This design was run with a modified .lib file in place of the original IHP SG13G2 PDK's. Gate delays, capacitances and power were changed (see the excerpt below), so these are not the results of the original IHP SG13G2. The PDK's .lef, .gds and wire RC files are unchanged.

### src/rtl/watch_timekeeper.sv
// Watch timekeeper: BCD time of day with set mode, a mm:ss stopwatch with a
// split register, a registered two-digit-pair display mux and an alarm.
module watch_timekeeper #(
   parameter int CLKS_PER_SEC = 1
) (
   input  logic       clk,
   input  logic       rst,
   input  logic       en_sec_normal,
   input  logic       en_sec_sw,
   input  logic       sw_clear,
   input  logic       save_split,
   input  logic [7:0] set_hh,
   input  logic [7:0] set_mm,
   input  logic [7:0] alarm_hh,
   input  logic [7:0] alarm_mm,
   input  logic       alarm_en,
   input  logic       alarm_ack,
   input  logic       sel_hr,
   input  logic       sel_min,
   input  logic       sel_hr_sw,
   input  logic       sel_min_sw,
   output logic [7:0] time_hh,
   output logic [7:0] time_mm,
   output logic [7:0] time_ss,
   output logic [7:0] disp_hh,
   output logic [7:0] disp_mm,
   output logic       alarm_ring
);

   localparam int PW = (CLKS_PER_SEC > 1) ? $clog2(CLKS_PER_SEC) : 1;
   localparam logic [PW-1:0] PRESC_LAST = PW'(CLKS_PER_SEC - 1);

   // Two-digit BCD increment that wraps to 00 after 'last'.
   function automatic logic [7:0] bcd_inc(input logic [7:0] v, input logic [7:0] last);
      logic [7:0] r;
      if (v == last)
         r = 8'h00;
      else if (v[3:0] == 4'd9)
         r = {v[7:4] + 4'd1, 4'd0};
      else
         r = {v[7:4], v[3:0] + 4'd1};
      return r;
   endfunction

   function automatic logic legal_mm(input logic [7:0] v);
      return (v[7:4] <= 4'd5) && (v[3:0] <= 4'd9);
   endfunction

   function automatic logic legal_hh(input logic [7:0] v);
      return (v[3:0] <= 4'd9) &&
             ((v[7:4] <= 4'd1) || ((v[7:4] == 4'd2) && (v[3:0] <= 4'd3)));
   endfunction

   logic [PW-1:0] presc_reg;
   logic          sec_tick;
   logic [7:0]    hh_next, mm_next, ss_next;
   logic          alarm_hit;
   logic [5:0]    ring_cnt_reg;
   logic [7:0]    sw_mm_reg, sw_ss_reg, split_mm_reg, split_ss_reg;
   logic          save_prev_reg;

   assign sec_tick = (presc_reg == PRESC_LAST);

   // Prescaler: free-running divider, parked at zero while the time is being set.
   always_ff @(posedge clk) begin
      if (rst || !en_sec_normal)
         presc_reg <= '0;
      else if (sec_tick)
         presc_reg <= '0;
      else
         presc_reg <= presc_reg + PW'(1);
   end

   // Next time of day: load legal set fields in set mode, else advance on tick.
   always_comb begin
      hh_next = time_hh;
      mm_next = time_mm;
      ss_next = time_ss;
      if (!en_sec_normal) begin
         if (legal_hh(set_hh)) hh_next = set_hh;
         if (legal_mm(set_mm)) mm_next = set_mm;
         ss_next = 8'h00;
      end else if (sec_tick) begin
         ss_next = bcd_inc(time_ss, 8'h59);
         if (time_ss == 8'h59) begin
            mm_next = bcd_inc(time_mm, 8'h59);
            if (time_mm == 8'h59)
               hh_next = bcd_inc(time_hh, 8'h23);
         end
      end
   end

   // Only a counting tick can trigger, so a set-mode load never rings.
   assign alarm_hit = en_sec_normal && sec_tick && alarm_en &&
                      (hh_next == alarm_hh) && (mm_next == alarm_mm) && (ss_next == 8'h00);

   // Time-of-day registers.
   always_ff @(posedge clk) begin
      if (rst) begin
         time_hh <= 8'h00;
         time_mm <= 8'h00;
         time_ss <= 8'h00;
      end else begin
         time_hh <= hh_next;
         time_mm <= mm_next;
         time_ss <= ss_next;
      end
   end

   // Alarm ring: ack/disable beat a trigger; self-clears on the 60th tick after it.
   always_ff @(posedge clk) begin
      if (rst) begin
         alarm_ring   <= 1'b0;
         ring_cnt_reg <= '0;
      end else if (alarm_ack || !alarm_en) begin
         alarm_ring   <= 1'b0;
         ring_cnt_reg <= '0;
      end else if (alarm_hit) begin
         alarm_ring   <= 1'b1;
         ring_cnt_reg <= '0;
      end else if (alarm_ring && sec_tick) begin
         if (ring_cnt_reg == 6'd59) begin
            alarm_ring   <= 1'b0;
            ring_cnt_reg <= '0;
         end else begin
            ring_cnt_reg <= ring_cnt_reg + 6'd1;
         end
      end
   end

   // Edge detector for the split capture.
   always_ff @(posedge clk) begin
      if (rst)
         save_prev_reg <= 1'b0;
      else
         save_prev_reg <= save_split;
   end

   // Stopwatch and split: clear wins; split grabs the pre-increment value.
   always_ff @(posedge clk) begin
      if (rst || sw_clear) begin
         sw_mm_reg    <= 8'h00;
         sw_ss_reg    <= 8'h00;
         split_mm_reg <= 8'h00;
         split_ss_reg <= 8'h00;
      end else begin
         if (sec_tick && en_sec_sw) begin
            sw_ss_reg <= bcd_inc(sw_ss_reg, 8'h59);
            if (sw_ss_reg == 8'h59)
               sw_mm_reg <= bcd_inc(sw_mm_reg, 8'h59);
         end
         if (save_split && !save_prev_reg) begin
            split_mm_reg <= sw_mm_reg;
            split_ss_reg <= sw_ss_reg;
         end
      end
   end

   // Display channel 0 drives disp_hh, channel 1 drives disp_mm.
   logic [7:0] sw_val    [2];
   logic [7:0] split_val [2];
   logic [7:0] tod_val   [2];
   logic [7:0] set_val   [2];
   logic       sel_sw    [2];
   logic       sel_tod   [2];

   assign sw_val[0]    = sw_mm_reg;
   assign sw_val[1]    = sw_ss_reg;
   assign split_val[0] = split_mm_reg;
   assign split_val[1] = split_ss_reg;
   assign tod_val[0]   = time_hh;
   assign tod_val[1]   = time_mm;
   assign set_val[0]   = set_hh;
   assign set_val[1]   = set_mm;
   assign sel_sw[0]    = sel_hr_sw;
   assign sel_sw[1]    = sel_min_sw;
   assign sel_tod[0]   = sel_hr;
   assign sel_tod[1]   = sel_min;

   genvar gi;
   generate
      for (gi = 0; gi < 2; gi++) begin : g_disp
         logic [7:0] disp_reg;
         // Registered display mux: stopwatch/split, then time of day, then set value.
         always_ff @(posedge clk) begin
            if (rst)
               disp_reg <= 8'h00;
            else if (sel_sw[gi])
               disp_reg <= save_split ? split_val[gi] : sw_val[gi];
            else if (sel_tod[gi])
               disp_reg <= tod_val[gi];
            else
               disp_reg <= set_val[gi];
         end
      end
   endgenerate

   assign disp_hh = g_disp[0].disp_reg;
   assign disp_mm = g_disp[1].disp_reg;

endmodule

### config.mk
export PLATFORM = ihp-sg13g2
export DESIGN_NAME = watch_timekeeper
export DESIGN_NICKNAME = d
export VERILOG_FILES = /design/src/rtl/watch_timekeeper.sv
export SDC_FILE = /design/constraint.sdc
export NUM_CORES = 1
export LEC_CHECK = 0
export BUFFER_PORTS_ARGS = -buffer_cell sg13g2_buf_1
export CELL_PAD_IN_SITES_DETAIL_PLACEMENT = 1
export CELL_PAD_IN_SITES_GLOBAL_PLACEMENT = 1
export CORE_MARGIN = 20
export CORE_UTILIZATION = 31
export DETAILED_ROUTE_END_ITERATION = 8
export LIB_FILES = /design/modified/sg13g2_stdcell_typ_1p20V_25C.lib
export PLACE_DENSITY = 0.64
export SKIP_LAST_GASP = 1
export SLEW_MARGIN = 20
export SYNTH_ARGS = -nofsm -noshare
export SYNTH_HDL_FRONTEND = slang
export SYNTH_SLANG_ARGS = --single-unit
export TNS_END_PERCENT = 30
### constraint.sdc
create_clock -name clk -period 2.9 [get_ports clk]
set_clock_uncertainty 0.05 [all_clocks]
set_input_delay 0.87 -clock clk [delete_from_list [all_inputs] [get_ports clk]]
set_output_delay 0.87 -clock clk [all_outputs]
set_load 0.01 [all_outputs]
### ihp-sg13g2_excerpts/config.mk
# Some lines of ihp-sg13g2/config.mk
# A value set with ?= is a default, which the design's own settings replace.
export DONT_USE_CELLS += \
sg13g2_lgcp_1 \
sg13g2_sighold \
sg13g2_slgcp_1 \
sg13g2_dfrbp_2
export MIN_ROUTING_LAYER    ?= Metal2
export MAX_ROUTING_LAYER    ?= Metal5
### ihp-sg13g2_excerpts/tech.lef
# Some lines of ihp-sg13g2/lef/sg13g2_tech.lef
LAYER Metal2
  TYPE ROUTING ;
  DIRECTION VERTICAL ;
  PITCH 0.48 ;
  WIDTH 0.20 ;
END Metal2
LAYER Metal3
  TYPE ROUTING ;
  DIRECTION HORIZONTAL ;
  PITCH 0.42 ;
  WIDTH 0.20 ;
END Metal3
LAYER Metal4
  TYPE ROUTING ;
  DIRECTION VERTICAL ;
  PITCH 0.48 ;
  WIDTH 0.20 ;
END Metal4
LAYER Metal5
  TYPE ROUTING ;
  DIRECTION HORIZONTAL ;
  PITCH 0.42 ;
  WIDTH 0.20 ;
END Metal5
# Some lines of ihp-sg13g2/lef/sg13g2_stdcell.lef
SITE CoreSite
  CLASS CORE ;
  SIZE 0.48 BY 3.78 ;
END CoreSite
### ihp-sg13g2_excerpts/setRC.tcl
# Some lines of ihp-sg13g2/setRC.tcl
# kohm/um and pF/um, for estimates until the routed wires are extracted.
set_layer_rc -layer Metal2 -resistance 2.53519E-03 -capacitance 1.69121E-04
set_layer_rc -layer Metal3 -resistance 1.54329E-03 -capacitance 1.82832E-04
set_layer_rc -layer Metal4 -resistance 6.31424E-04 -capacitance 1.66454E-04
set_layer_rc -layer Metal5 -resistance 6.84051E-04 -capacitance 8.57431E-05
set_wire_rc -signal -resistance 2.07259E-03 -capacitance 1.73072E-04
set_wire_rc -clock -resistance 2.48603E-03 -capacitance 1.44812E-04
### ihp-sg13g2_excerpts/modified/cells.lib
/* modified .lib: these are not the original PDK's values */
/* An excerpt, not the whole library; the values are the modified ones that the flow read. Cells:
   for some kinds of gate, the type with the most instances after synthesis of the first run. It
   also covers part of the worst setup path after synthesis of the first run. Some of that path's
   arcs have their delay table, with only the index points near the path's slews and loads. Where
   several tables fit an arc's edges, the slowest sets its delay; tables that set no delay on this
   path are left out. The other tables are samples, cut to their first index points. Everything else
   is left out. */
/* /design/modified/sg13g2_stdcell_typ_1p20V_25C.lib (modified) */
library (sg13g2_stdcell_typ_1p20V_25C) {
  delay_model : table_lookup;
  capacitive_load_unit (1,pf);
  leakage_power_unit : "1pW";
  time_unit : "1ns";
  voltage_unit : "1V";
  nom_voltage : 1.2;
  power_lut_template (POWER_7x7ds1) {
    variable_1 : input_transition_time;
    variable_2 : total_output_net_capacitance;
  }
  lu_table_template (TIMING_DELAY_7x7ds1) {
    variable_1 : input_net_transition;
    variable_2 : total_output_net_capacitance;
  }
  power_lut_template (passive_POWER_7x1ds1) {
    variable_1 : input_transition_time;
  }
  cell (sg13g2_a21oi_1) {
    area : 9.072;
    cell_leakage_power : 98.4502;
    pin (Y) {
      direction : "output";
      function : "!((A1*A2)+B1)";
      max_capacitance : 0.3;
      internal_power () {
        related_pin : "B1";
        rise_power (POWER_7x7ds1) {
          index_1 ("0.0186, 0.0966");
          index_2 ("0.001, 0.0234, 0.039");
          values ( \
            "0.00286621, 0.00343808, 0.00338533", \
            "0.00279024, 0.00312001, 0.0031814" \
          );
        }
      }
    }
    pin (A1) {
      direction : "input";
      capacitance : 0.00253169;
    }
    pin (A2) {
      direction : "input";
      capacitance : 0.00256157;
    }
    pin (B1) {
      direction : "input";
      capacitance : 0.00241776;
    }
  }
  cell (sg13g2_a221oi_1) {
    area : 14.5152;
    pin (Y) {
      direction : "output";
      function : "!((A1*A2)+(B1*B2)+C1)";
      max_capacitance : 0.3;
      timing () {
        related_pin : "A2";
        timing_sense : negative_unate;
        timing_type : combinational;
        when : "(A1 * B1 * !B2 * !C1)";
        cell_rise (TIMING_DELAY_7x7ds1) {
          index_1 ("0.0186, 0.0966");
          index_2 ("0.001, 0.0234, 0.039");
          values ( \
            "0.109131, 0.292817, 0.419068", \
            "0.136977, 0.321819, 0.448261" \
          );
        }
      }
    }
    pin (A1) {
      direction : "input";
      capacitance : 0.0024919;
    }
    pin (A2) {
      direction : "input";
      capacitance : 0.00252207;
    }
    pin (B1) {
      direction : "input";
      capacitance : 0.00245661;
    }
    pin (B2) {
      direction : "input";
      capacitance : 0.0025373;
    }
    pin (C1) {
      direction : "input";
      capacitance : 0.00239896;
    }
  }
  cell (sg13g2_and2_1) {
    area : 9.072;
    cell_leakage_power : 136.234;
    pin (X) {
      direction : "output";
      function : "(A*B)";
      max_capacitance : 0.3;
      timing () {
        related_pin : "B";
        timing_sense : positive_unate;
        timing_type : combinational;
        cell_fall (TIMING_DELAY_7x7ds1) {
          index_1 ("0.0186, 0.0966");
          index_2 ("0.001, 0.0234, 0.039");
          values ( \
            "0.0479269, 0.0920127, 0.119354", \
            "0.0759454, 0.120913, 0.148367" \
          );
        }
      }
    }
    pin (A) {
      direction : "input";
      capacitance : 0.00236458;
    }
    pin (B) {
      direction : "input";
      capacitance : 0.00235859;
    }
  }
  cell (sg13g2_buf_1) {
    area : 7.2576;
    cell_leakage_power : 103.698;
    pin (X) {
      direction : "output";
      function : "A";
      max_capacitance : 0.3;
      timing () {
        related_pin : "A";
        timing_sense : positive_unate;
        timing_type : combinational;
        cell_rise (TIMING_DELAY_7x7ds1) {
          index_1 ("0.0186, 0.0966");
          index_2 ("0.001, 0.0234, 0.039");
          values ( \
            "0.0303175, 0.0703421, 0.0969235", \
            "0.0506143, 0.0910291, 0.117654" \
          );
        }
      }
    }
    pin (A) {
      direction : "input";
      capacitance : 0.0026708;
    }
  }
  cell (sg13g2_dfrbpq_1) {
    area : 48.9888;
    cell_leakage_power : 622.83;
    pin (Q) {
      direction : "output";
      function : "IQ";
      max_capacitance : 0.3;
      timing () {
        related_pin : "CLK";
        timing_sense : non_unate;
        timing_type : rising_edge;
        cell_rise (TIMING_DELAY_7x7ds1) {
          index_1 ("0.0186, 0.0966, 0.174");
          index_2 ("0.001, 0.0234, 0.039");
          values ( \
            "0.154749, 0.21934, 0.262223", \
            "0.191944, 0.257105, 0.300103", \
            "0.217356, 0.282398, 0.325384" \
          );
        }
      }
    }
    pin (CLK) {
      direction : "input";
      capacitance : 0.00310204;
      internal_power () {
        rise_power (passive_POWER_7x1ds1) {
          index_1 ("0.0186, 0.0966, 0.174");
          values ( \
            "0.0117096, 0.0113001, 0.0113281" \
          );
        }
      }
    }
    pin (D) {
      direction : "input";
      capacitance : 0.00158997;
    }
    pin (RESET_B) {
      direction : "input";
      capacitance : 0.00569706;
    }
    ff (IQ,IQN) {
      clear : "RESET_B'";
      clocked_on : "CLK";
      next_state : "D";
    }
  }
  cell (sg13g2_inv_1) {
    area : 5.4432;
    cell_leakage_power : 88.8345;
    pin (Y) {
      direction : "output";
      function : "!(A)";
      max_capacitance : 0.3;
      timing () {
        related_pin : "A";
        timing_sense : negative_unate;
        timing_type : combinational;
        cell_rise (TIMING_DELAY_7x7ds1) {
          index_1 ("0.0186, 0.0966, 0.174");
          index_2 ("0.001, 0.0234, 0.039");
          values ( \
            "0.0137783, 0.0568809, 0.0858518", \
            "0.0266884, 0.0853439, 0.115469", \
            "0.0331377, 0.10789, 0.141529" \
          );
        }
      }
    }
    pin (A) {
      direction : "input";
      capacitance : 0.00306817;
    }
  }
  cell (sg13g2_mux2_1) {
    area : 18.144;
    cell_leakage_power : 194.608;
    pin (X) {
      direction : "output";
      function : "(!S*A0)+(S*A1)";
      max_capacitance : 0.3;
      timing () {
        related_pin : "A1";
        timing_sense : positive_unate;
        timing_type : combinational;
        cell_rise (TIMING_DELAY_7x7ds1) {
          index_1 ("0.0186, 0.0966");
          index_2 ("0.001, 0.0234, 0.039");
          values ( \
            "0.0724977, 0.144238, 0.187005", \
            "0.104742, 0.178087, 0.221006" \
          );
        }
      }
    }
    pin (A0) {
      direction : "input";
      capacitance : 0.00300299;
    }
    pin (A1) {
      direction : "input";
      capacitance : 0.00311538;
    }
    pin (S) {
      direction : "input";
      capacitance : 0.00545433;
    }
  }
  cell (sg13g2_nand2_1) {
    area : 7.2576;
    cell_leakage_power : 125.118;
    pin (Y) {
      direction : "output";
      function : "!(A*B)";
      max_capacitance : 0.3;
      internal_power () {
        related_pin : "B";
        rise_power (POWER_7x7ds1) {
          index_1 ("0.0186, 0.0966");
          index_2 ("0.001, 0.0234, 0.039");
          values ( \
            "0.00187979, 0.00202197, 0.00199818", \
            "0.00173278, 0.00189078, 0.00189579" \
          );
        }
      }
    }
    pin (A) {
      direction : "input";
      capacitance : 0.00297251;
    }
    pin (B) {
      direction : "input";
      capacitance : 0.00306746;
    }
  }
  cell (sg13g2_nand2b_1) {
    area : 9.072;
    pin (Y) {
      direction : "output";
      function : "!(!A_N*B)";
      max_capacitance : 0.3;
      timing () {
        related_pin : "A_N";
        timing_sense : positive_unate;
        timing_type : combinational;
        cell_rise (TIMING_DELAY_7x7ds1) {
          index_1 ("0.0186, 0.0966, 0.174");
          index_2 ("0.001, 0.0234, 0.039");
          values ( \
            "0.0322957, 0.0728891, 0.0998721", \
            "0.0529735, 0.0939207, 0.12102", \
            "0.0660145, 0.107336, 0.134392" \
          );
        }
      }
    }
    pin (A_N) {
      direction : "input";
      capacitance : 0.00230945;
    }
    pin (B) {
      direction : "input";
      capacitance : 0.00311613;
    }
  }
  cell (sg13g2_nor2_1) {
    area : 7.2576;
    cell_leakage_power : 105.313;
    pin (Y) {
      direction : "output";
      function : "!(A+B)";
      max_capacitance : 0.3;
    }
    pin (A) {
      direction : "input";
      capacitance : 0.00352719;
    }
    pin (B) {
      direction : "input";
      capacitance : 0.00338611;
    }
  }
  cell (sg13g2_nor4_2) {
    area : 21.7728;
    pin (Y) {
      direction : "output";
      function : "!(A+B+C+D)";
      max_capacitance : 0.6;
      timing () {
        related_pin : "B";
        timing_sense : negative_unate;
        timing_type : combinational;
        cell_rise (TIMING_DELAY_7x7ds1) {
          index_1 ("0.0186, 0.0966");
          index_2 ("0.001, 0.0468");
          values ( \
            "0.0840576, 0.301155", \
            "0.1041, 0.322247" \
          );
        }
      }
    }
    pin (A) {
      direction : "input";
      capacitance : 0.0066803;
    }
    pin (B) {
      direction : "input";
      capacitance : 0.00663191;
    }
    pin (C) {
      direction : "input";
      capacitance : 0.00657959;
    }
    pin (D) {
      direction : "input";
      capacitance : 0.00641941;
    }
  }
  cell (sg13g2_o21ai_1) {
    area : 9.072;
    cell_leakage_power : 189.96;
    pin (Y) {
      direction : "output";
      function : "!((A1+A2)*B1)";
      max_capacitance : 0.3;
      timing () {
        related_pin : "A1";
        timing_sense : negative_unate;
        timing_type : combinational;
        cell_rise (TIMING_DELAY_7x7ds1) {
          index_1 ("0.0186, 0.0966");
          index_2 ("0.001, 0.0234, 0.039");
          values ( \
            "0.0648363, 0.216918, 0.321054", \
            "0.0924879, 0.248351, 0.352762" \
          );
        }
      }
    }
    pin (A1) {
      direction : "input";
      capacitance : 0.00357384;
    }
    pin (A2) {
      direction : "input";
      capacitance : 0.00354104;
    }
    pin (B1) {
      direction : "input";
      capacitance : 0.00340221;
    }
  }
  cell (sg13g2_or2_1) {
    area : 9.072;
    cell_leakage_power : 83.8734;
    pin (X) {
      direction : "output";
      function : "(A+B)";
      max_capacitance : 0.3;
    }
    pin (A) {
      direction : "input";
      capacitance : 0.00269094;
    }
    pin (B) {
      direction : "input";
      capacitance : 0.00250386;
    }
  }
  cell (sg13g2_or3_1) {
    area : 12.7008;
    pin (X) {
      direction : "output";
      function : "(A+B+C)";
      max_capacitance : 0.3;
      timing () {
        related_pin : "A";
        timing_sense : positive_unate;
        timing_type : combinational;
        cell_fall (TIMING_DELAY_7x7ds1) {
          index_1 ("0.0186, 0.0966, 0.174");
          index_2 ("0.001, 0.0234, 0.039");
          values ( \
            "0.124987, 0.195434, 0.231035", \
            "0.150375, 0.220968, 0.256904", \
            "0.168097, 0.239802, 0.275775" \
          );
        }
      }
    }
    pin (A) {
      direction : "input";
      capacitance : 0.00282771;
    }
    pin (B) {
      direction : "input";
      capacitance : 0.00275512;
    }
    pin (C) {
      direction : "input";
      capacitance : 0.00261936;
    }
  }
  cell (sg13g2_tiehi) {
    area : 7.2576;
    cell_leakage_power : 45.2916;
    pin (L_HI) {
      direction : "output";
      function : "1";
    }
  }
  cell (sg13g2_xnor2_1) {
    area : 14.5152;
    cell_leakage_power : 270.726;
    pin (Y) {
      direction : "output";
      function : "!(A^B)";
      max_capacitance : 0.3;
      timing () {
        related_pin : "B";
        timing_sense : non_unate;
        timing_type : combinational;
        cell_fall (TIMING_DELAY_7x7ds1) {
          index_1 ("0.0186, 0.0966");
          index_2 ("0.001, 0.0234");
          values ( \
            "0.0421365, 0.138417", \
            "0.0682059, 0.175303" \
          );
        }
      }
    }
    pin (A) {
      direction : "input";
      capacitance : 0.00590288;
    }
    pin (B) {
      direction : "input";
      capacitance : 0.00534273;
    }
  }
}
Results with the modified .lib:
* Word-level counts from Yosys, hierarchy flattened
Index checks and enable logic that the tools add are counted.
Storage, ports and cells: word-level logic and storage cells 108, bits of input ports 44, output and inout bits 41, bits in registers 81
Cells by class: bitwise gates (word level) 1, reduce and logical (&&, ||, !) cells 30, magnitude comparators 5, mux-type cells 31, equality and inequality tests 14, $add $sub $neg 12
Operators with widths (count):
- two-way mux 8 bit | 27
- adder 4 x 1 -> 4 bit, second input constant | 10
- == test 8 x 7 -> 1 bit, second input constant | 4
- == test 4 bit, second input constant | 5
- == test 8 bit | 2
- logical AND 1 bit | 11
- == test 8 x 6 -> 1 bit, second input constant | 1
- less-or-equal comparator 4 bit, second input constant | 2
- zero test 8 bit | 1
- nonzero test 2 bit | 4
- adder 6 x 1 -> 6 bit, second input constant | 1
- == test 6 bit, second input constant | 1
- two-way mux 6 bit | 1
- AND reduction 2 bit | 3
- == test 4 x 2 -> 1 bit, second input constant | 1
- less-or-equal comparator 4 x 1 -> 1 bit, second input constant | 1
- less-or-equal comparator 4 x 2 -> 1 bit, second input constant | 1
- less-or-equal comparator 4 x 3 -> 1 bit, second input constant | 1
- logical OR 1 bit | 4
- OR reduction 2 bit | 2
- zero test 1 bit | 3
- two-way mux 1 bit | 3
- AND reduction 3 bit | 1
- OR reduction 3 bit | 1
- other kinds (2) | 2

* Logic depth before layout (Yosys ltp)
Gate-level depths: netlist of the first run.
depth after elaboration 13, depth in mapped cells 11

* Worst setup path before layout of the first run
OpenSTA, ideal clock, no wires.
path type in2reg, from input set_hh[4], to register ring_cnt_reg[4], slack 817 ps, buffers on the path 1, arrival 1919 ps, setup time 115 ps, stages 10, cells stage by stage or3_1 -> a221oi_1 -> buf_1 -> nand2b_1 -> mux2_1 -> xnor2_1 -> or4_1 -> nor4_2 -> a21oi_2 -> and2_1
Between the ends: word-level cells in the longest chain between the ends 11, elaborated cells between the ends (all ways) 12, those cells by class order compare: 1; eq/ne: 2; mux: 2; reduce/logical: 7
Ends and longest elaborated chain:
- start, declared | line 12 | input logic [7:0] set_hh,
- parallel branches: the longest is 4 deep, another holds less-or-equal comparator 4 x 1 -> 1 bit
- two-way mux 8 bit * | line 80 | if (legal_hh(set_hh)) hh_next = set_hh;
- two-way mux 8 bit * | line 79 | if (!en_sec_normal) begin
- == test 8 bit * | line 95 | (hh_next == alarm_hh) && (mm_next == alarm_mm) && (ss_next == 8'h00);
- logical AND 1 bit * | line 94 | assign alarm_hit = en_sec_normal && sec_tick && alarm_en &&
- logical AND 1 bit * (2 in a row) | line 95
- OR reduction 3 bit (no line) *
- end signal, assigned | line 126 | ring_cnt_reg <= ring_cnt_reg + 6'd1;
- end, declared | line 58 | logic [5:0] ring_cnt_reg;
Every way passes the cells marked *. A chain may end at the register's enable or synchronous reset.

* Worst setup path after layout of the first run
from input set_hh[3], to register ring_cnt_reg[4]
Between the ends: word-level cells in the longest chain between the ends 11, elaborated cells between the ends (all ways) 12, those cells by class order compare: 2; eq/ne: 1; mux: 2; reduce/logical: 7
Ends and longest elaborated chain:
- less-or-equal comparator 4 x 2 -> 1 bit | line 51 | ((v[7:4] <= 4'd1) || ((v[7:4] == 4'd2) && (v[3:0] <= 4'd3)));
- logical AND 1 bit | line 51
- logical OR 1 bit | line 51
- logical AND 1 bit | line 50 | return (v[3:0] <= 4'd9) &&
- two-way mux 8 bit * | line 80
- two-way mux 8 bit * | line 79
- == test 8 bit * | line 95
- logical AND 1 bit * | line 94
- logical AND 1 bit * (2 in a row) | line 95
- OR reduction 3 bit (no line) *
Mark *: on every way between the ends. The rest lies on a longest branch, timed or not.

* Use of the excerpt's cells after synthesis of the first run
Cells by type:
- nand2_1 | count 85, area of all instances 616.9 µm²
- dfrbpq_1 | count 81, area of all instances 3968.1 µm²
- a21oi_1 | count 78, area of all instances 707.6 µm²
- nor2_1 | count 70, area of all instances 508.0 µm²
- buf_1 | count 39, area of all instances 283.0 µm²
- nand2b_1 | count 35, area of all instances 317.5 µm²
- o21ai_1 | count 33, area of all instances 299.4 µm²
- and2_1 | count 22, area of all instances 199.6 µm²
- mux2_1 | count 21, area of all instances 381.0 µm²
- inv_1 | count 21, area of all instances 114.3 µm²
- xnor2_1 | count 16, area of all instances 232.2 µm²
- a221oi_1 | count 13, area of all instances 188.7 µm²
- or2_1 | count 7, area of all instances 63.5 µm²
- or3_1 | count 5, area of all instances 63.5 µm²
- nor4_2 | count 4, area of all instances 87.1 µm²
- tiehi | count 1, area of all instances 7.3 µm²
- types not in the excerpt (20) | count 145, area of all instances 1592.7 µm²
- total | count 676, area of all instances 9630.5 µm²

* Cell delays on the worst setup path before layout of the first run
OpenSTA, ideal clock, no wires.
Start of the path: path type in2reg, input arrival 0.8700 ns
Arc by arc:
- or3_1 | timing arc A to X, transitions fall to fall, input slew 0.0000 ns, load 0.0137 pF, arc delay 0.1588 ns
- a221oi_1 | timing arc A2 to Y, transitions fall to rise, input slew 0.0621 ns, load 0.0027 pF, arc delay 0.1387 ns
- buf_1 | timing arc A to X, transitions rise to rise, input slew 0.0958 ns, load 0.0293 pF, arc delay 0.1009 ns
- nand2b_1 | timing arc A_N to Y, transitions rise to rise, input slew 0.0780 ns, load 0.0032 pF, arc delay 0.0520 ns
- mux2_1 | timing arc A1 to X, transitions rise to rise, input slew 0.0250 ns, load 0.0088 pF, arc delay 0.1003 ns
- xnor2_1 | timing arc B to Y, transitions rise to fall, input slew 0.0524 ns, load 0.0025 pF, arc delay 0.0601 ns
- or4_1 | timing arc D to X, transitions fall to fall, input slew 0.0378 ns, load 0.0066 pF, arc delay 0.1588 ns
- nor4_2 | timing arc B to Y, transitions fall to rise, input slew 0.0505 ns, load 0.0074 pF, arc delay 0.1228 ns
- a21oi_2 | timing arc A1 to Y, transitions rise to fall, input slew 0.1007 ns, load 0.0144 pF, arc delay 0.0898 ns
- and2_1 | timing arc B to X, transitions fall to fall, input slew 0.0668 ns, load 0.0016 pF, arc delay 0.0664 ns
At the end point: arrival 1.9186 ns, required time 2.7354 ns, slack 0.8169 ns

Results with the modified .lib:
==> results of run 1 <==
==> worst paths after layout <==
path                                    from               to  slack [ps]  cells past startpoint
worst max-delay path               set_hh[3]  ring_cnt_reg[4]         580                     10
worst min-delay path            sw_mm_reg[7]  split_mm_reg[7]         220                      2
worst max register to register     presc_reg  ring_cnt_reg[4]        1030                     10
worst min register to register  sw_mm_reg[7]  split_mm_reg[7]         220                      2
==> layout make-up <==
class | count | area [µm²]
repair buffers | 124 | 900
clock buffers | 32 | 885
fillers | 2183 | 18300
tie cells | 82 | 595
flip-flops and latches | 81 | 3970
multi-input cells | 526 | 5140
inverters | 21 | 114
==> cell usage in the layout (no fill, tap or decap), types with 28 or more instances in the layout <==
cell,Yosys,final
nand2b_1,35,35
nor2b_1,28,28
nand2_1,85,85
dfrbpq_1,81,81
a21oi_1,78,78
nor2_1,70,70
o21ai_1,33,33
buf_1,39,124
tiehi,1,81
==> cell families (layout without fill, tap and decap cells) <==
| logic type | after synthesis | in the layout | share of synthesized area, % |
|---|---|---|---|
| xor gates and xnor gates | 24 | 24 | 3.62 |
| muxes | 21 | 21 | 3.96 |
| AOI/OAI and AO/OA | 135 | 135 | 13.7 |
| buffers and inverters | 67 | 177 | 5.26 |
| DFF | 81 | 81 | 41.2 |
| and+or+nand+nor | 346 | 346 | 32.1 |
| other | 2 | 82 | 0.151 |
==> worst reg2reg max path, stage by stage (launching register included) <==
cell and delay (ps):
dfrbpq_1 290, nor2b_2 150, nand4_1 260, buf_1 120
nor2_1 130, a22oi_1 140, mux2_1 160, nor4_1 130
and4_1 170, a21oi_2 90, and2_1 70
==> where the power goes <==
group	total (mW)	switching (mW)	internal [mW]
combinational	0.204	0.128	0.0759
clock	1.29	0.443	0.844
sequential	1.65	0.0133	1.63
==> metal layers <==
metal,global-route usage [%],routed length (µm),vias to the layer above
Metal5,0,0,-
Metal4,0.103,701,0
Metal3,10.1,9720,78
Metal2,18.7,13800,2272
Metal1,-,-,2669
==> flow_summary.html, run 1 <==
<table>
<tr><th>Metric</th><th>Value</th></tr>
<tr><th colspan="2">GRT</th></tr>
<tr><td>First-pass GRT wire length</td><td>37100 µm</td></tr>
<tr><td>Total routing usage reported by global routing</td><td>6.97%</td></tr>
<tr><td>Number of antenna violations at the first check in global routing</td><td>0</td></tr>
<tr><td>Overflow after GRT</td><td>0</td></tr>
<tr><td>Pin count of the biggest net entering global routing</td><td>17</td></tr>
<tr><td>Via count of the first global-routing pass</td><td>5266</td></tr>
<tr><th colspan="2">Yosys</th></tr>
<tr><td>Unique cell type count in the Yosys netlist</td><td>36</td></tr>
<tr><td>Synthesized area</td><td>0.00963 mm²</td></tr>
<tr><td>Cell types with the highest counts after synthesis</td><td>nand2_1 (85), dfrbpq_1 (81), a21oi_1 (78)</td></tr>
<tr><td>Number of instances in the synthesized netlist</td><td>~680</td></tr>
<tr><td>Dominant cell by count in the synthesized netlist</td><td>nand2_1</td></tr>
<tr><td>Warnings, synthesis</td><td>1</td></tr>
<tr><td>Cell type with the largest total area after synthesis</td><td>dfrbpq_1</td></tr>
<tr><td>Sequential element share of the synthesized area</td><td>about two fifths</td></tr>
<tr><td>Most used flip-flop cell after synthesis</td><td>dfrbpq_1</td></tr>
<tr><td>Flip-flop and latch count after synthesis</td><td>81</td></tr>
<tr><td>Post-synthesis average cell area</td><td>14.2 µm²</td></tr>
<tr><td>Post-synth top area share</td><td>around two fifths</td></tr>
<tr><td>Most area-consuming cells after synthesis</td><td>dfrbpq_1 (41%), a21oi_1 (7.3%), nand2_1 (6.4%)</td></tr>
<tr><th colspan="2">Setup path</th></tr>
<tr><td>CP top delay family</td><td>compound AO/OA/AOI/OAI gates</td></tr>
<tr><td>Critical path class</td><td>in2reg</td></tr>
<tr><td>Data required, critical path</td><td>about 3000 ps</td></tr>
<tr><td>Slowest stage cell on the critical path</td><td>a221oi_1</td></tr>
<tr><td>CP cell instances</td><td>buf_1 -&gt; or3_1 -&gt; a221oi_1 -&gt; nor2_1 -&gt; a221oi_1 -&gt; xor2_1 -&gt; nor4_1 -&gt; and4_1 -&gt; a21oi_2 -&gt; and2_1</td></tr>
<tr><td>Critical path arrival</td><td>2350 ps</td></tr>
<tr><td>Max incr delay on CP</td><td>410 ps</td></tr>
<tr><td>Cell with the most instances on the worst path</td><td>a221oi_1</td></tr>
<tr><td>Crit path buffers/inverters</td><td>1</td></tr>
<tr><td>Startpoint class of the critical path</td><td>input port</td></tr>
<tr><td>Critical path peak fanout</td><td>7</td></tr>
<tr><td>Category of the worst setup path capture point</td><td>flip-flop</td></tr>
<tr><th colspan="2">Placed design</th></tr>
<tr><td>Total placed cells including tap cells</td><td>around 830</td></tr>
<tr><td>Standard cell area after detailed placement</td><td>0.0107 mm²</td></tr>
<tr><td>RD Place Congestion</td><td>0.497</td></tr>
<tr><td>HPWL reported at the end of detailed placement</td><td>19800 µm</td></tr>
<tr><td>Number of port buffers</td><td>84</td></tr>
<tr><td>Post-Place Setup Slack</td><td>359 ps</td></tr>
<tr><th colspan="2">Clock network</th></tr>
<tr><td>TritonCTS clock tree</td><td>done</td></tr>
<tr><td>Clock transition time at the flip-flop clock pins of the worst setup and hold paths</td><td>20 ps</td></tr>
<tr><td>Setup bufs post-CTS</td><td>0</td></tr>
<tr><td>Hold bufs inserted after CTS</td><td>0</td></tr>
<tr><td>Worst-Skew Late Latency</td><td>190 ps</td></tr>
<tr><td>Number of levels in the clock H-tree</td><td>4</td></tr>
<tr><td>TritonCTS Buffers</td><td>17</td></tr>
<tr><td>Clock Tree Buf Depth</td><td>2</td></tr>
<tr><td>Buffer cell driving the clock tree root</td><td>buf_8</td></tr>
<tr><td>CTS Sinks</td><td>81</td></tr>
<tr><td>Post-cts repair resize count</td><td>0</td></tr>
<tr><th colspan="2">Routing</th></tr>
<tr><td>Detail-routed via count per cell</td><td>5.80</td></tr>
<tr><td>Total number of vias</td><td>~5000</td></tr>
<tr><td>Final wirelength</td><td>~24000 µm</td></tr>
<tr><td>Iter 0 DRT Violations</td><td>285</td></tr>
<tr><td>Total iterations of the first detailed-routing run</td><td>4</td></tr>
<tr><td>Average routed wire per standard cell</td><td>28.0 µm</td></tr>
<tr><td>Count of antenna-violating nets left after detailed routing</td><td>0</td></tr>
<tr><td>Residual DRC</td><td>0</td></tr>
<tr><th colspan="2">Floorplanning</th></tr>
<tr><td>Full die area</td><td>0.0468 mm²</td></tr>
<tr><td>Horizontal die dimension</td><td>216 µm</td></tr>
<tr><td>Core box area</td><td>0.0299 mm²</td></tr>
<tr><td>Die Span Y</td><td>216 µm</td></tr>
<tr><td>Number of placement rows</td><td>45</td></tr>
<tr><td>Effective utilization at floorplan</td><td>about a third</td></tr>
<tr><td>I/O pin cnt</td><td>85</td></tr>
<tr><td>TAP cells</td><td>0</td></tr>
<tr><th colspan="2">Final layout</th></tr>
<tr><td>Layout Area Growth over Synthesis</td><td>20.5%</td></tr>
<tr><td>Utilization after layout</td><td>38.8%</td></tr>
<tr><td>Final antenna diode count</td><td>0</td></tr>
<tr><td>Fraction of final layout cells with drive strength greater than 1</td><td>4.85%</td></tr>
<tr><td>Finished layout cell area</td><td>between 0.01 and 0.015 mm²</td></tr>
<tr><td>Number of nets in the layout</td><td>897</td></tr>
<tr><td>Final non-filler cell total</td><td>around 870</td></tr>
<tr><th colspan="2">STA</th></tr>
<tr><td>Worst-Margin Slew</td><td>456 ps</td></tr>
<tr><td>Worst slew slack as a fraction of its limit</td><td>81.8%</td></tr>
<tr><td>Final number of hold-violating endpoints</td><td>0</td></tr>
<tr><td>Achievable clock frequency</td><td>430 MHz</td></tr>
<tr><td>Minimum clock period after layout</td><td>2320 ps</td></tr>
<tr><td>Final setup viols</td><td>0</td></tr>
<tr><td>Worst Slack Setup Final</td><td>575 ps</td></tr>
<tr><td>Final total negative setup slack</td><td>0 ps</td></tr>
<tr><td>Number of max-fanout violations in the final report</td><td>1</td></tr>
<tr><td>Final number of max-transition violations</td><td>0</td></tr>
<tr><td>Final hold slack</td><td>217 ps</td></tr>
<tr><td>Setup repair after global routing missed its margin</td><td>no</td></tr>
<tr><td>Part of the cycle the worst path needs</td><td>80.2%</td></tr>
<tr><th colspan="2">Power and ir drop</th></tr>
<tr><td>PwrDens</td><td>270 mW/mm²</td></tr>
<tr><td>Final total power</td><td>3.14 mW</td></tr>
<tr><td>Static power due to leakage</td><td>about 900 nW</td></tr>
<tr><td>Max VDD drop</td><td>3.70 mV</td></tr>
<tr><th colspan="2">Worst hold path</th></tr>
<tr><td>Worst min-delay path category</td><td>reg2reg</td></tr>
<tr><th colspan="2">Run status</th></tr>
<tr><td>Outcome</td><td>finished, violations left</td></tr>
<tr><td>Violations in the final reports</td><td>max-fanout violations</td></tr>
<tr><th colspan="2">Run</th></tr>
<tr><td>Reported max-cap violation count</td><td>0</td></tr>
</table>
Power figures use the tool's default switching activity.
==> run 2: changes to the inputs <==
clock period = 2.42 ns   (was 2.9 ns; I/O delays follow)
Results with the modified .lib:
==> run 2 against run 1 <==
  * The flow still finishes with violations (max-fanout violations)
  * Die area did not move
  * Critical path type unchanged
  * Total power rose by 20%
  * Largest power group unchanged
  * Worst hold slack barely moved
  * Routed wire length rose by 1.3%
  * Worst setup slack got worse by 160 ps
  * Clock power rose by 19%
  * Global-route usage barely moved
==> flow_summary.html, run 2 (synthesis results as in run 1) <==
<table>
<tr><th>Metric</th><th>Value</th></tr>
<tr><th colspan="2">Run status</th></tr>
<tr><td>Outcome</td><td>finished, violations left</td></tr>
<tr><td>Violations in the final reports</td><td>max-fanout violations</td></tr>
<tr><th colspan="2">Final layout</th></tr>
<tr><td>Multi-input gate area in the final layout</td><td>~0.0051 mm²</td></tr>
<tr><td>Commonest non-fill, non-tap cell in the layout</td><td>buf_1</td></tr>
<tr><td>Commonest cells after routing, fill and taps aside</td><td>buf_1 (128), nand2_1 (85), dfrbpq_1 (81), tiehi (81), a21oi_1 (78)</td></tr>
<tr><td>Final antenna diode count</td><td>0</td></tr>
<tr><td>Area occupied by registers</td><td>~0.0040 mm²</td></tr>
<tr><td># fillers</td><td>2226</td></tr>
<tr><td>Final non-filler cell total</td><td>870</td></tr>
<tr><td>Fraction of final layout cells with drive strength greater than 1</td><td>around 4.8%</td></tr>
<tr><td>Layout Area Growth over Synthesis</td><td>20.8%</td></tr>
<tr><td>Number of nets in the layout</td><td>901</td></tr>
<tr><th colspan="2">Setup path</th></tr>
<tr><td>Slowest stage cell on the critical path</td><td>or3_1</td></tr>
<tr><td>Depth of the worst register-to-register path</td><td>10</td></tr>
<tr><td>Critical path arrival</td><td>2030 ps</td></tr>
<tr><td>Startpoint of the worst setup timing path</td><td>set_hh[3]</td></tr>
<tr><td>Category of the worst setup path capture point</td><td>flip-flop</td></tr>
<tr><td>Max incr delay on CP</td><td>180 ps</td></tr>
<tr><td>Critical path peak fanout</td><td>8</td></tr>
<tr><td>Data required, critical path</td><td>between 2000 and 2500 ps</td></tr>
<tr><td>Critical path class</td><td>in2reg</td></tr>
<tr><td>Capture instance of the worst register-to-register path</td><td>ring_cnt_reg[4]</td></tr>
<tr><td>CP cell instances</td><td>buf_1 -&gt; or3_1 -&gt; a221oi_1 -&gt; buf_1 -&gt; nor2_1 -&gt; a221oi_1 -&gt; xor2_1 -&gt; nor4_1 -&gt; and4_1 -&gt; a21oi_2 -&gt; and2_1</td></tr>
<tr><td>Worst flop-to-flop path startpoint</td><td>presc_reg</td></tr>
<tr><td>CP top delay family</td><td>simple AND/OR/NAND/NOR gates</td></tr>
<tr><td>Register-to-Register Setup Slack</td><td>550 ps</td></tr>
<tr><td>Crit path buffers/inverters</td><td>2</td></tr>
<tr><td>Startpoint class of the critical path</td><td>input port</td></tr>
<tr><th colspan="2">GRT</th></tr>
<tr><td>Number of antenna violations at the first check in global routing</td><td>0</td></tr>
<tr><td>First-pass GRT wire length</td><td>37800 µm</td></tr>
<tr><td>Pin count of the biggest net entering global routing</td><td>17</td></tr>
<tr><td>Total routing usage reported by global routing</td><td>7.02%</td></tr>
<tr><td>Via count of the first global-routing pass</td><td>5305</td></tr>
<tr><td>Overflow after GRT</td><td>0</td></tr>
<tr><th colspan="2">Power and ir drop</th></tr>
<tr><td>Static power due to leakage</td><td>905 nW</td></tr>
<tr><td>Max VDD drop</td><td>5.09 mV</td></tr>
<tr><td>PwrDens</td><td>323 mW/mm²</td></tr>
<tr><th colspan="2">Placed design</th></tr>
<tr><td>HPWL reported at the end of detailed placement</td><td>19900 µm</td></tr>
<tr><td>RD Place Congestion</td><td>approximately 0.50</td></tr>
<tr><td>Number of port buffers</td><td>84</td></tr>
<tr><td>Total placed cells including tap cells</td><td>838</td></tr>
<tr><th colspan="2">Routing</th></tr>
<tr><td>Total number of vias</td><td>slightly above 5000</td></tr>
<tr><td>Count of antenna-violating nets left after detailed routing</td><td>0</td></tr>
<tr><td>Final wirelength</td><td>24600 µm</td></tr>
<tr><td>Sum of routed wire segments on Metal2</td><td>~14000 µm</td></tr>
<tr><td>Average routed wire per standard cell</td><td>~28 µm</td></tr>
<tr><td>Iter 0 DRT Violations</td><td>between 200 and 300</td></tr>
<tr><td>Detail-routed via count per cell</td><td>between 5 and 6</td></tr>
<tr><td>Metal4 Wirelength</td><td>1050 µm</td></tr>
<tr><td>Metal3 routed WL</td><td>9550 µm</td></tr>
<tr><td>Total iterations of the first detailed-routing run</td><td>5</td></tr>
<tr><td>Residual DRC</td><td>0</td></tr>
<tr><th colspan="2">STA</th></tr>
<tr><td>Number of max-fanout violations in the final report</td><td>1</td></tr>
<tr><td>Final number of hold-violating endpoints</td><td>0</td></tr>
<tr><td>Final number of max-transition violations</td><td>0</td></tr>
<tr><td>Achievable clock frequency</td><td>499 MHz</td></tr>
<tr><td>Final setup viols</td><td>0</td></tr>
<tr><td>Setup repair after global routing missed its margin</td><td>no</td></tr>
<tr><td>Minimum clock period after layout</td><td>2000 ps</td></tr>
<tr><td>Part of the cycle the worst path needs</td><td>82.8%</td></tr>
<tr><td>Final total negative setup slack</td><td>0 ps</td></tr>
<tr><td>Worst slew slack as a fraction of its limit</td><td>between 80 and 90%</td></tr>
<tr><td>Worst-Margin Slew</td><td>about 280 ps</td></tr>
<tr><th colspan="2">Clock network</th></tr>
<tr><td>TritonCTS clock tree</td><td>done</td></tr>
<tr><td>TritonCTS Buffers</td><td>17</td></tr>
<tr><td>Number of levels in the clock H-tree</td><td>4</td></tr>
<tr><td>Post-cts repair resize count</td><td>0</td></tr>
<tr><td>Worst-Skew Late Latency</td><td>190 ps</td></tr>
<tr><td>Hold bufs inserted after CTS</td><td>0</td></tr>
<tr><td>CTS Sinks</td><td>81</td></tr>
<tr><td>Clock Tree Buf Depth</td><td>2</td></tr>
<tr><td>Setup bufs post-CTS</td><td>0</td></tr>
<tr><td>Clock transition time at the flip-flop clock pins of the worst setup and hold paths</td><td>around 20 ps</td></tr>
<tr><td>Buffer cell driving the clock tree root</td><td>buf_8</td></tr>
<tr><th colspan="2">Floorplanning</th></tr>
<tr><td>Die Span Y</td><td>216 µm</td></tr>
<tr><td>Core box area</td><td>0.0299 mm²</td></tr>
<tr><td>Full die area</td><td>~0.047 mm²</td></tr>
<tr><td>Number of placement rows</td><td>45</td></tr>
<tr><td>I/O pin cnt</td><td>85</td></tr>
<tr><td>Horizontal die dimension</td><td>216 µm</td></tr>
<tr><td>TAP cells</td><td>0</td></tr>
<tr><td>Effective utilization at floorplan</td><td>32.2%</td></tr>
<tr><th colspan="2">Worst hold path</th></tr>
<tr><td>Worst min-delay path category</td><td>reg2reg</td></tr>
<tr><td>Startpoint of the lowest-slack hold path</td><td>split_mm_reg[3]</td></tr>
<tr><td>Hold path cells</td><td>2</td></tr>
<tr><td>Hold-critical path endpoint</td><td>split_mm_reg[3]</td></tr>
<tr><th colspan="2">Run</th></tr>
<tr><td>Reported max-cap violation count</td><td>0</td></tr>
</table>
run 2: cell count changes in the layout (fill, tap and decap cells not counted):
cell   delta
buf_1     +4
run 2: worst max path at each step:
| stage | endpoint | slack [ps] | depth (start not counted) |
|---|---|---|---|
| global route | ring_cnt_reg[4] | 320 | 11 |
| global placement | ring_cnt_reg[4] | 270 | 10 |
| CTS | ring_cnt_reg[4] | 430 | 11 |
| detailed placement | ring_cnt_reg[4] | 220 | 11 |
| finish | ring_cnt_reg[4] | 420 | 11 |
| floorplan | ring_cnt_reg[4] | 480 | 10 |
run 2: metrics by stage:
step                power (mW)  cell area [µm²]  hold slack, ps  setup WS, ps  util (%)
finish                    3.76            11600             217           417      38.9
global route              3.88            11600             235           317      38.9
CTS                       3.79            11600             219           433      38.9
detailed placement        2.23            10700             215           224      36.0
global placement          2.22            10700             209           275      36.0
floorplan                 2.14            10200             200           481         -
run 2: layout make-up:
type                            instances  share of cell area, %
Clock buffer                           32                   7.61
Tie cell                               82                   5.12
Sequential cell                        81                   34.1
Inverter                               21                  0.983
Multi-Input combinational cell        526                   44.2
Timing Repair Buffer                  128                   7.99
run 2: per-layer routing:
layer	part of all wire [%]	up-vias	track usage [%]
Metal1	-	2673	-
Metal2	57	2293	18.9
Metal4	4.3	4	0.205
Metal5	0.21	-	0
Metal3	39	116	9.99
run 2: where the power goes:
group | switching (mW) | internal [mW]
Clock | 0.528 | 1.01
Sequential | 0.0170 | 1.96
Combinational | 0.154 | 0.0910
run 2: tightest hold or removal path, stage by stage (launching register included):
cell	delay, ps
dfrbpq_1	170
nand2_1	20
a21oi_1	40
==> run 3: changes to the inputs <==
ABC_AREA = 1   (was unset)
PLACE_DENSITY = 0.69   (was 0.64)
clock period = 1.6 ns   (was 2.42 ns; I/O delays follow)
Results with the modified .lib:
==> run 3 against run 2 <==
  * The flow still finishes with violations (max-fanout violations)
  * Critical endpoint is now alarm_ring
  * Cell area shrank 0.19%
  * Routed wire length shrank 9.3%
  * Highest routed layer is now Metal4
  * Clock power grew 51%
  * Worst setup slack lost 220 ps
  * Critical path depth grew 8
  * Non-clock buffer count shrank 6
==> flow_summary.html, run 3 <==
<table>
<tr><th>Metric</th><th>Value</th></tr>
<tr><th colspan="2">Run status</th></tr>
<tr><td>Outcome</td><td>finished, violations left</td></tr>
<tr><td>Violations in the final reports</td><td>max-fanout violations</td></tr>
<tr><th colspan="2">Setup path</th></tr>
<tr><td>Cell with the most instances on the worst path</td><td>nand2_1</td></tr>
<tr><td>Category of the worst setup path capture point</td><td>flip-flop</td></tr>
<tr><td>Crit path buffers/inverters</td><td>3</td></tr>
<tr><td>Max incr delay on CP</td><td>230 ps</td></tr>
<tr><td>Slowest stage cell on the critical path</td><td>dfrbpq_1</td></tr>
<tr><td>Data required, critical path</td><td>between 1500 and 2000 ps</td></tr>
<tr><td>Critical path class</td><td>reg2reg</td></tr>
<tr><td>Startpoint class of the critical path</td><td>flip-flop</td></tr>
<tr><td>Critical path arrival</td><td>1440 ps</td></tr>
<tr><td>Critical path peak fanout</td><td>8</td></tr>
<tr><td>CP top delay family</td><td>simple AND/OR/NAND/NOR gates</td></tr>
<tr><td>CP cell instances</td><td>inv_4 -&gt; nand3_1 -&gt; nor2_2 -&gt; nand3_1 -&gt; nor2_2 -&gt; nand3_1 -&gt; nand2b_1 -&gt; nand2_1 -&gt; nand2_1 -&gt; nand2_1 -&gt; nand2_1 -&gt; nor2_1 -&gt; nand2_1 -&gt; nor2_2 -&gt; nand3_1 -&gt; buf_1 -&gt; nand2_2 -&gt; nand2_2 -&gt; inv_2</td></tr>
<tr><th colspan="2">Final layout</th></tr>
<tr><td>Fraction of final layout cells with drive strength greater than 1</td><td>under 10%</td></tr>
<tr><td>Final antenna diode count</td><td>0</td></tr>
<tr><td>Number of nets in the layout</td><td>1030</td></tr>
<tr><td>Final non-filler cell total</td><td>999</td></tr>
<tr><td>Commonest non-fill, non-tap cell in the layout</td><td>nand2_1</td></tr>
<tr><td>Commonest cells after routing, fill and taps aside</td><td>nand2_1 (208), inv_1 (161), buf_1 (119)</td></tr>
<tr><td>Layout Area Growth over Synthesis</td><td>22.8%</td></tr>
<tr><th colspan="2">Floorplanning</th></tr>
<tr><td>Core box area</td><td>around 0.030 mm²</td></tr>
<tr><td>I/O pin cnt</td><td>85</td></tr>
<tr><td>Die Span Y</td><td>215 µm</td></tr>
<tr><td>Number of placement rows</td><td>45</td></tr>
<tr><td>Horizontal die dimension</td><td>215 µm</td></tr>
<tr><td>Full die area</td><td>0.0461 mm²</td></tr>
<tr><td>TAP cells</td><td>0</td></tr>
<tr><td>Effective utilization at floorplan</td><td>31.9%</td></tr>
<tr><th colspan="2">STA</th></tr>
<tr><td>Final setup viols</td><td>0</td></tr>
<tr><td>Final number of max-transition violations</td><td>0</td></tr>
<tr><td>Worst-Margin Slew</td><td>180 ps</td></tr>
<tr><td>Number of max-fanout violations in the final report</td><td>1</td></tr>
<tr><td>Part of the cycle the worst path needs</td><td>slightly below 90%</td></tr>
<tr><td>Setup repair after global routing missed its margin</td><td>no</td></tr>
<tr><td>Worst slew slack as a fraction of its limit</td><td>92.8%</td></tr>
<tr><td>Minimum clock period after layout</td><td>1410 ps</td></tr>
<tr><td>Final number of hold-violating endpoints</td><td>0</td></tr>
<tr><td>Final total negative setup slack</td><td>0 ps</td></tr>
<tr><td>Achievable clock frequency</td><td>about 700 MHz</td></tr>
<tr><th colspan="2">Power and ir drop</th></tr>
<tr><td>Clk network pwr share</td><td>40.5%</td></tr>
<tr><td>Share of power burned in combinational logic</td><td>7.0%</td></tr>
<tr><td>PwrDens</td><td>494 mW/mm²</td></tr>
<tr><td>Internal Pwr Total</td><td>~4.7 mW</td></tr>
<tr><td>Max VDD drop</td><td>11.4 mV</td></tr>
<tr><td>Static power due to leakage</td><td>892 nW</td></tr>
<tr><td>Net switching power of the design</td><td>1.08 mW</td></tr>
<tr><td>Sequential power share</td><td>52.5%</td></tr>
<tr><td>Switching share of power</td><td>18.9%</td></tr>
<tr><th colspan="2">Routing</th></tr>
<tr><td>Count of antenna-violating nets left after detailed routing</td><td>0</td></tr>
<tr><td>Total number of vias</td><td>5015</td></tr>
<tr><td>Final wirelength</td><td>22300 µm</td></tr>
<tr><td>Total iterations of the first detailed-routing run</td><td>4</td></tr>
<tr><td>Residual DRC</td><td>0</td></tr>
<tr><td>Average routed wire per standard cell</td><td>22.3 µm</td></tr>
<tr><td>Detail-routed via count per cell</td><td>5.02</td></tr>
<tr><td>Iter 0 DRT Violations</td><td>172</td></tr>
<tr><th colspan="2">Clock network</th></tr>
<tr><td>Clock Tree Buf Depth</td><td>2</td></tr>
<tr><td>TritonCTS clock tree</td><td>done</td></tr>
<tr><td>Hold bufs inserted after CTS</td><td>0</td></tr>
<tr><td>CTS Sinks</td><td>just over 80</td></tr>
<tr><td>Worst-Skew Late Latency</td><td>200 ps</td></tr>
<tr><td>TritonCTS Buffers</td><td>17</td></tr>
<tr><td>Buffer cell driving the clock tree root</td><td>buf_8</td></tr>
<tr><td>Number of levels in the clock H-tree</td><td>4</td></tr>
<tr><td>Setup bufs post-CTS</td><td>0</td></tr>
<tr><td>Post-cts repair resize count</td><td>0</td></tr>
<tr><td>Clock transition time at the flip-flop clock pins of the worst setup and hold paths</td><td>20 ps</td></tr>
<tr><th colspan="2">Yosys</th></tr>
<tr><td>Dominant cell by count in the synthesized netlist</td><td>nand2_1</td></tr>
<tr><td>Number of instances in the synthesized netlist</td><td>788</td></tr>
<tr><td>Post-synthesis average cell area</td><td>12.0 µm²</td></tr>
<tr><td>Cell types with the highest counts after synthesis</td><td>nand2_1 (208), inv_1 (161), nand3_1 (96)</td></tr>
<tr><td>Most used flip-flop cell after synthesis</td><td>dfrbpq_1</td></tr>
<tr><td>Most area-consuming cells after synthesis</td><td>dfrbpq_1 (42%), nand2_1 (16%), inv_1 (9.3%)</td></tr>
<tr><td>Warnings, synthesis</td><td>1</td></tr>
<tr><td>Synthesized area</td><td>0.00945 mm²</td></tr>
<tr><td>Post-synth top area share</td><td>42.0%</td></tr>
<tr><td>Cell type with the largest total area after synthesis</td><td>dfrbpq_1</td></tr>
<tr><td>Unique cell type count in the Yosys netlist</td><td>29</td></tr>
<tr><td>Sequential element share of the synthesized area</td><td>42.0%</td></tr>
<tr><td>Flip-flop and latch count after synthesis</td><td>81</td></tr>
<tr><th colspan="2">GRT</th></tr>
<tr><td>Via count of the first global-routing pass</td><td>between 5000 and 6000</td></tr>
<tr><td>First-pass GRT wire length</td><td>35000 µm</td></tr>
<tr><td>Total routing usage reported by global routing</td><td>6.71%</td></tr>
<tr><td>Overflow after GRT</td><td>0</td></tr>
<tr><td>Number of antenna violations at the first check in global routing</td><td>0</td></tr>
<tr><td>Pin count of the biggest net entering global routing</td><td>17</td></tr>
<tr><th colspan="2">Run</th></tr>
<tr><td>Reported max-cap violation count</td><td>0</td></tr>
<tr><th colspan="2">Worst hold path</th></tr>
<tr><td>Worst min-delay path category</td><td>reg2reg</td></tr>
<tr><th colspan="2">Placed design</th></tr>
<tr><td>Number of port buffers</td><td>84</td></tr>
<tr><td>RD Place Congestion</td><td>0.470</td></tr>
<tr><td>HPWL reported at the end of detailed placement</td><td>18700 µm</td></tr>
<tr><td>Total placed cells including tap cells</td><td>just under 1000</td></tr>
</table>
## run 3: tightest hold or removal path: stages, from the launching register on
cell      delay, ps
dfrbpq_1        180
inv_1            40
a21oi_1          50
## run 3: path summary, 6_finish.rpt
path | slack [ps] | from | cells past startpoint | to
setup reg to reg | 190 | time_ss[1] | 19 | alarm_ring
hold / removal | 250 | sw_mm_reg[6] | 2 | split_mm_reg[6]
hold reg to reg | 250 | sw_mm_reg[6] | 2 | split_mm_reg[6]
setup / recovery | 190 | time_ss[1] | 19 | alarm_ring
## run 3: power by group through the flow
stage / clock network, mW / registers [mW] / logic (mW)
after CTS: 2.38 / 3.01 / 0.409
after floorplan: 0 / 3.03 / 0.255
final: 2.33 / 3.01 / 0.401
after global placement: 0 / 3.03 / 0.403
after detailed placement: 0 / 3.03 / 0.407
after global routing: 2.48 / 3.01 / 0.464
## run 3: routing by layer
metal	routed length, µm	part of all wire [%]	global-route usage, %	vias to the layer above
Metal1	-	-	-	2833
Metal2	13100	59	17.8	2146
Metal3	9020	40	9.90	36
Metal4	141	0.63	0	0
Metal5	0	0	0	-
## run 3: through the flow
step | area, µm² | power (mW) | setup slack, ps | utilization (%) | hold slack (ps)
2_1_floorplan | 10000 | 3.29 | 232 | - | 225
3_3_place_gp | 10700 | 3.43 | 20.7 | 36.2 | 247
3_5_place_dp | 10700 | 3.43 | 12.7 | 36.2 | 252
4_1_cts | 11600 | 5.81 | 197 | 39.2 | 258
5_1_grt | 11600 | 5.96 | 70.3 | 39.2 | 272
6_report | 11600 | 5.74 | 194 | 39.2 | 253
## run 3: layout make-up
| type | instances | area [µm²] |
|---|---|---|
| inverter | 173 | 982 |
| sequential | 81 | 3970 |
| timing repair buffer | 122 | 891 |
| clock buffer | 32 | 885 |
| fill | 2325 | 18000 |
| tie | 82 | 595 |
| multi-input combinational | 509 | 4290 |
## run 3: cells by family after synthesis
kind of cell / Yosys count / synth area share, %
simple gates: 417 / 36.2
buf+inv: 196 / 12.5
compound gates: 90 / 8.87
other cells: 2 / 0.154
xor+xnor: 2 / 0.307
flops: 81 / 42.0
